File: src/rtl/player_hit_scheduler.sv
`default_nettype none
// ============================================================================
//  Module      : player_hit_scheduler
//  Description : Scans every enemy bullet slot once per frame through a single
//                shared hitbox comparator. Retires the first bullet that hits,
//                owns the player health counter and the post-hit
//                invulnerability window, and raises boom on death.
//                Optional macro PLAYER_SHIELD_EN adds a one-hit shield.
//  Revision    : 1.0 - initial release
// ============================================================================
module player_hit_scheduler #(
  parameter int N_SLOTS     = 8,
  parameter int IDX_W       = 3,
  parameter int INIT_HEALTH = 3,
  parameter int INV_FRAMES  = 60,
  parameter int HB_XL       = 10,
  parameter int HB_XR       = 50,
  parameter int HB_YT       = 50,
  parameter int HB_YB       = 40
) (
  input  logic             clk,
  input  logic             rst,
  input  logic             frame_tick,
  input  logic             restart,
  input  logic             my_en,
  input  logic [9:0]       p_x,
  input  logic [9:0]       p_y,
  output logic [IDX_W-1:0] slot_idx,
  input  logic [9:0]       slot_x,
  input  logic [9:0]       slot_y,
  input  logic             slot_en,
  output logic             kill_valid,
  output logic [IDX_W-1:0] kill_idx,
  output logic [3:0]       health,
  output logic             hit_pulse,
  output logic             invuln,
  output logic             busy,
  output logic             boom
`ifdef PLAYER_SHIELD_EN
  ,
  input  logic             shield_grant,
  output logic             shield
`endif
);

  localparam int c_inv_w = $clog2(INV_FRAMES + 1);

  localparam logic [10:0]        c_hb_xl    = 11'(HB_XL);
  localparam logic [10:0]        c_hb_xr    = 11'(HB_XR);
  localparam logic [10:0]        c_hb_yt    = 11'(HB_YT);
  localparam logic [10:0]        c_hb_yb    = 11'(HB_YB);
  localparam logic [3:0]         c_init_hp  = 4'(INIT_HEALTH);
  localparam logic [c_inv_w-1:0] c_inv_load = c_inv_w'(INV_FRAMES);
  localparam logic [IDX_W-1:0]   c_last_idx = IDX_W'(N_SLOTS - 1);

  typedef enum logic [1:0] {
    ST_IDLE = 2'd0,
    ST_SCAN = 2'd1,
    ST_INV  = 2'd2,
    ST_DEAD = 2'd3
  } state_t;

  state_t             r_state,    w_state_nxt;
  logic [IDX_W-1:0]   r_slot_idx, w_slot_idx_nxt;
  logic [3:0]         r_health,   w_health_nxt;
  logic [c_inv_w-1:0] r_inv_cnt,  w_inv_cnt_nxt;
  logic               r_kill,     w_kill_nxt;
  logic [IDX_W-1:0]   r_kill_idx, w_kill_idx_nxt;
  logic               r_shield,   w_shield_nxt;
  logic               w_shield_used;
  logic               w_grant;

  // Hitbox test on the addressed slot; 11-bit operands so additions never wrap.
  logic w_hit_xl, w_hit_xr, w_hit_yt, w_hit_yb, w_hit;
  assign w_hit_xl = ({1'b0, p_x} + c_hb_xl) >= {1'b0, slot_x};
  assign w_hit_xr = {1'b0, p_x} < ({1'b0, slot_x} + c_hb_xr);
  assign w_hit_yt = ({1'b0, p_y} + c_hb_yt) >= {1'b0, slot_y};
  assign w_hit_yb = {1'b0, p_y} < ({1'b0, slot_y} + c_hb_yb);
  assign w_hit    = slot_en & w_hit_xl & w_hit_xr & w_hit_yt & w_hit_yb;

`ifdef PLAYER_SHIELD_EN
  assign w_grant = shield_grant;
  assign shield  = r_shield;
`else
  assign w_grant = 1'b0;
`endif

  // State register and all datapath registers.
  always_ff @(posedge clk or posedge rst) begin
    if (rst) begin
      r_state    <= ST_IDLE;
      r_slot_idx <= '0;
      r_health   <= c_init_hp;
      r_inv_cnt  <= '0;
      r_kill     <= 1'b0;
      r_kill_idx <= '0;
      r_shield   <= 1'b0;
    end else begin
      r_state    <= w_state_nxt;
      r_slot_idx <= w_slot_idx_nxt;
      r_health   <= w_health_nxt;
      r_inv_cnt  <= w_inv_cnt_nxt;
      r_kill     <= w_kill_nxt;
      r_kill_idx <= w_kill_idx_nxt;
      r_shield   <= w_shield_nxt;
    end
  end

  // Next-state and datapath updates; restart overrides everything.
  always_comb begin
    w_state_nxt    = r_state;
    w_slot_idx_nxt = r_slot_idx;
    w_health_nxt   = r_health;
    w_inv_cnt_nxt  = r_inv_cnt;
    w_kill_nxt     = 1'b0;
    w_kill_idx_nxt = r_kill_idx;
    w_shield_nxt   = r_shield;
    w_shield_used  = 1'b0;

    if (restart) begin
      w_state_nxt    = ST_IDLE;
      w_slot_idx_nxt = '0;
      w_health_nxt   = c_init_hp;
      w_inv_cnt_nxt  = '0;
      w_shield_nxt   = 1'b0;
    end else begin
      case (r_state)
        ST_IDLE: begin
          if (frame_tick && my_en && (r_health != 4'd0)) begin
            w_state_nxt    = ST_SCAN;
            w_slot_idx_nxt = '0;
          end
        end
        ST_SCAN: begin
          if (w_hit) begin
            // First hit ends the frame's scan; only one hit per frame.
            w_kill_nxt     = 1'b1;
            w_kill_idx_nxt = r_slot_idx;
            w_slot_idx_nxt = '0;
            if (r_shield) begin
              w_shield_nxt  = 1'b0;
              w_shield_used = 1'b1;
              w_state_nxt   = ST_IDLE;
            end else if (r_health <= 4'd1) begin
              w_health_nxt = 4'd0;
              w_state_nxt  = ST_DEAD;
            end else begin
              w_health_nxt  = r_health - 4'd1;
              w_inv_cnt_nxt = c_inv_load;
              w_state_nxt   = ST_INV;
            end
          end else if ((r_slot_idx == c_last_idx) || !my_en) begin
            w_state_nxt    = ST_IDLE;
            w_slot_idx_nxt = '0;
          end else begin
            w_slot_idx_nxt = r_slot_idx + 1'b1;
          end
        end
        ST_INV: begin
          if (r_inv_cnt == '0) begin
            w_state_nxt = ST_IDLE;
          end else if (frame_tick) begin
            w_inv_cnt_nxt = r_inv_cnt - 1'b1;
            if (r_inv_cnt == c_inv_w'(1)) begin
              w_state_nxt = ST_IDLE;
            end
          end
        end
        default: begin
          w_health_nxt = 4'd0;
          w_shield_nxt = 1'b0;
        end
      endcase

      // A grant is ignored in the cycle a shield absorbs a hit and on death.
      if (w_grant && !w_shield_used && (w_state_nxt != ST_DEAD)) begin
        w_shield_nxt = 1'b1;
      end
      if (w_state_nxt == ST_DEAD) begin
        w_shield_nxt = 1'b0;
      end
    end
  end

  assign slot_idx   = r_slot_idx;
  assign kill_valid = r_kill;
  assign hit_pulse  = r_kill;
  assign kill_idx   = r_kill_idx;
  assign health     = r_health;
  assign busy       = (r_state == ST_SCAN);
  assign invuln     = (r_state == ST_INV);
  assign boom       = (r_state == ST_DEAD);

endmodule
`default_nettype wire
File: config.mk
export PLATFORM = asap7
export DESIGN_NAME = player_hit_scheduler
export DESIGN_NICKNAME = d
export VERILOG_FILES = /design/src/rtl/player_hit_scheduler.sv
export SDC_FILE = /design/constraint.sdc
export NUM_CORES = 1
export LEC_CHECK = 0
export BUFFER_PORTS_ARGS = -buffer_cell BUFx2_ASAP7_75t_R
export CORE_MARGIN = 1
export CORE_UTILIZATION = 55
export CORNER = TC
export DETAILED_ROUTE_END_ITERATION = 16
export PLACE_DENSITY = 0.81
export SKIP_LAST_GASP = 1
export SLEW_MARGIN = 10
export SYNTH_ARGS = -nofsm -noshare
export SYNTH_HDL_FRONTEND = slang
export SYNTH_SLANG_ARGS = --single-unit
File: constraint.sdc
# times in ps, capacitances in fF
create_clock -name clk -period 862 [get_ports clk]
set_input_delay 86.2 -clock clk [delete_from_list [all_inputs] [get_ports clk]]
set_output_delay 86.2 -clock clk [all_outputs]
set_load 10 [all_outputs]
==> results.py <==
metrics = {
    "outcome": {
        "status": "complete, no violations",
    },
    "worst_setup_path": {
        "worstSetupPathType": "primary input to register",
        "r2r_start": "r_state[1]$_DFFE_PP0P_",
        "required_ps": 895,
        "rrSetupSlack_ps": 495,
        "path_max_fanout": 12,
        "start_kind": "primary input",
        "cp.arrival_ps": 471,
        "endpoint_kind": "register",
        "reg2reg_depth": 7,
        "critPathLaunch": "slot_x[1]",
    },
    "sta": {
        "hold_slack_ps": 62.21,
        "min_period_ps": 437.3,
        "tightest_slew_ps": 174.3,
        "relSlewSlack_pct": 45.53,
        "finalCritPeriodShare_pct": 50.73,
        "rsz0062_at_grt": "false",
        "clock_skew_ps": 4.834,
        "drv_slew": 0,
        "fin_setup_tns_ps": 0,
        "hold_violations": 0,
        "maxClockFrequency_mhz": 2287,
        "finalSetupViolations": 0,
    },
    "logic_synthesis": {
        "syn_area_per_cell_um2": 0.1193,
        "syn_area_um2": 41.03,
        "synth_flop_cell": "DFFASRHQNx1",
        "synth_seq_area_share_pct": 17.56,
        "syn_inst": 344,
        "ys_async_sr_fraction_pct": 100.0,
        "ys_warn_count": 1,
        "yosysUniqueCellTypes": 49,
        "ys_ff_latch": 19,
    },
    "clock_tree": {
        "clockBufferDepth": 2,
        "tritoncts": "done",
        "cts.hold.buffers_added": 0,
        "clock_sinks": 19,
        "cts_setup_buffers": 0,
        "cts_made_buffers": 3,
        "htreeDepth": 1,
        "clk_pin_slew_ps": 39,
        "insertion_delay_ps": 49,
        "cts_root_buf": "BUFx2",
        "cts_resized": 0,
    },
    "hold_path": {
        "whs_path_depth": 1,
        "hp-start": "r_inv_cnt[3]$_DFFE_PP0P_",
        "holdCritPathClass": "register to register",
    },
    "floorplan": {
        "dieArea_um2": 113.1,
        "initial_utilization_pct": 57.09,
        "ios": 61,
        "num_rows": 31,
        "fp.dieH_um": 10.64,
        "die_w_um": 10.64,
        "core_area_um2": 71.86,
    },
    "routing": {
        "vias": 3262,
        "drc": 0,
        "drt.antenna.violating_nets": 0,
        "drtIter0Drc": 88,
        "wl_per_cell_um": 1.619,
        "drt_first_pass_iters": 3,
        "vias_per_cell": 6.985,
        "drt-total-wl_um": 756,
    },
    "power": {
        "clockPowerShare_pct": 10.4,
        "p_per_area_nw_per_um2": 2803,
        "switching_share_pct": 48.48,
        "pwr-share-comb_pct": 62.8,
        "leakagePower_uw": 0.03350,
        "p_int_uw": 67.14,
        "pwr-share-seq_pct": 26.8,
        "ir_drop_uv": 1007,
        "power_switching_uw": 63.21,
    },
    "place": {
        "placed_area_um2": 46.20,
        "dp_cells": 463,
        "portBuffers": 60,
        "hpwl_um": 628.8,
        "gp_congestion": 0.5494,
    },
    "global_routing": {
        "grt_max_degree": 20,
        "grt_pass1_vias": 3140,
        "grt-ovfl-total": 0,
        "grtUsageTotal_pct": 8.460,
        "grt_pass1_wl_um": 1300,
    },
    "finish": {
        "fillers": 418,
        "multi_input_area_um2": 29.93,
        "instances_no_fill": 467,
        "final_cell_mix": "BUFx2, INVx1, AO21x1, XNOR2x2, OA21x2",
        "final_area_um2": 46.51,
        "drive_gt1_share_pct": 44.94,
        "seqCellArea_um2": 7.203,
        "final_common_cell": "BUFx2",
        "post-route-util_pct": 64.72,
        "syn2layout_area_growth_pct": 13.36,
        "antenna_cells": 0,
        "nNetsFinal": 452,
    },
    "flow_run": {
        "maxCapViolCount": 0,
    },
}
-- synth_stat cells (13+ instances only) --
| cell type | n | area [µm²] |
|---|---|---|
| NAND2x1 | 17 | 1.487 |
| AND3x1 | 19 | 1.662 |
| AND2x2 | 16 | 1.400 |
| MAJx2 | 14 | 1.837 |
| XNOR2x2 | 21 | 3.368 |
| INVx1 | 47 | 2.056 |
| DFFASRHQNx1 | 19 | 7.203 |
| BUFx2 | 13 | 0.9477 |
| OA21x2 | 20 | 2.041 |
| AO21x1 | 22 | 1.925 |
-- sequential cells by signal (all words and copies together), names as in the netlist --
name	flops
health	4
hit_pulse	1
kill_idx	3
r_inv_cnt	6
r_state	2
slot_idx	3
-- through the flow --
| step | setup WS, ps | total power [µW] |
|---|---|---|
| 2_1_floorplan | 413.3 | 105.2 |
| 3_3_place_gp | 380.2 | 116.6 |
| 3_5_place_dp | 372.2 | 117.6 |
| 4_1_cts | 426.1 | 130.3 |
| 5_1_grt | 416.7 | 135.1 |
| 6_report | 424.7 | 130.4 |
-- critical path: stages --
cell and delay (ps):
BUFx2 33, AND4x2 47, OA21x2 37, XNOR2x1 30, AOI221x1 20, OA211x2 43, AOI221x1 16, AND4x2 48
AOI21x1 34, NOR2x1 39, AO32x2 34
-- area by class of cell --
cell class	count	area share, %
Tie cell	19	1.787
Clock buffer	3	0.4702
Timing Repair Buffer	60	9.404
Inverter	47	4.420
Sequential cell	19	15.49
Clock inverter	1	0.1881
Tap cell	62	3.887
Multi-Input combinational cell	256	64.36
-- power by group through the flow --
stage | clock network (µW) | logic, µW | registers (µW)
floorplan | 0 | 72.8 | 32.4
global placement | 0 | 81.1 | 35.5
detailed placement | 0 | 81.9 | 35.7
CTS | 13.4 | 82.0 | 35.0
global route | 14.1 | 85.4 | 35.5
finish | 13.5 | 81.9 | 35.0
-- kinds of logic after synthesis --
family | synth area share [%]
buffers and inverters | 9.382
adder cells (fa/ha/maj) | 4.478
flip-flops | 17.56
other | 0.1066
AO/OA/AOI/OAI | 33.26
XOR/XNOR | 10.59
AND/OR/NAND/NOR | 24.63
-- final timing paths --
| path | to |
|---|---|
| worst max-delay path | r_inv_cnt[1]$_DFFE_PP0P_ |
| worst min-delay path | r_inv_cnt[3]$_DFFE_PP0P_ |
| worst max register to register | r_inv_cnt[1]$_DFFE_PP0P_ |
| worst min register to register | r_inv_cnt[3]$_DFFE_PP0P_ |
| max in group asynchronous | health[0]$_DFFE_PP1P_ |
| min in group asynchronous | r_inv_cnt[3]$_DFFE_PP0P_ |
-- per-layer routing --
| layer | GRT usage, % | wire [µm] | up-vias |
|---|---|---|---|
| M5 | 1.875 | 21 | 0 |
| M7 | 0 | 0 | - |
| M3 | 17.91 | 374 | 173 |
| M6 | 0 | 0 | 0 |
| M1 | - | - | 1323 |
| M4 | 2.596 | 83 | 25 |
| M2 | 18.47 | 277 | 1741 |
Note: power is estimated with default switching activity, not from simulation.
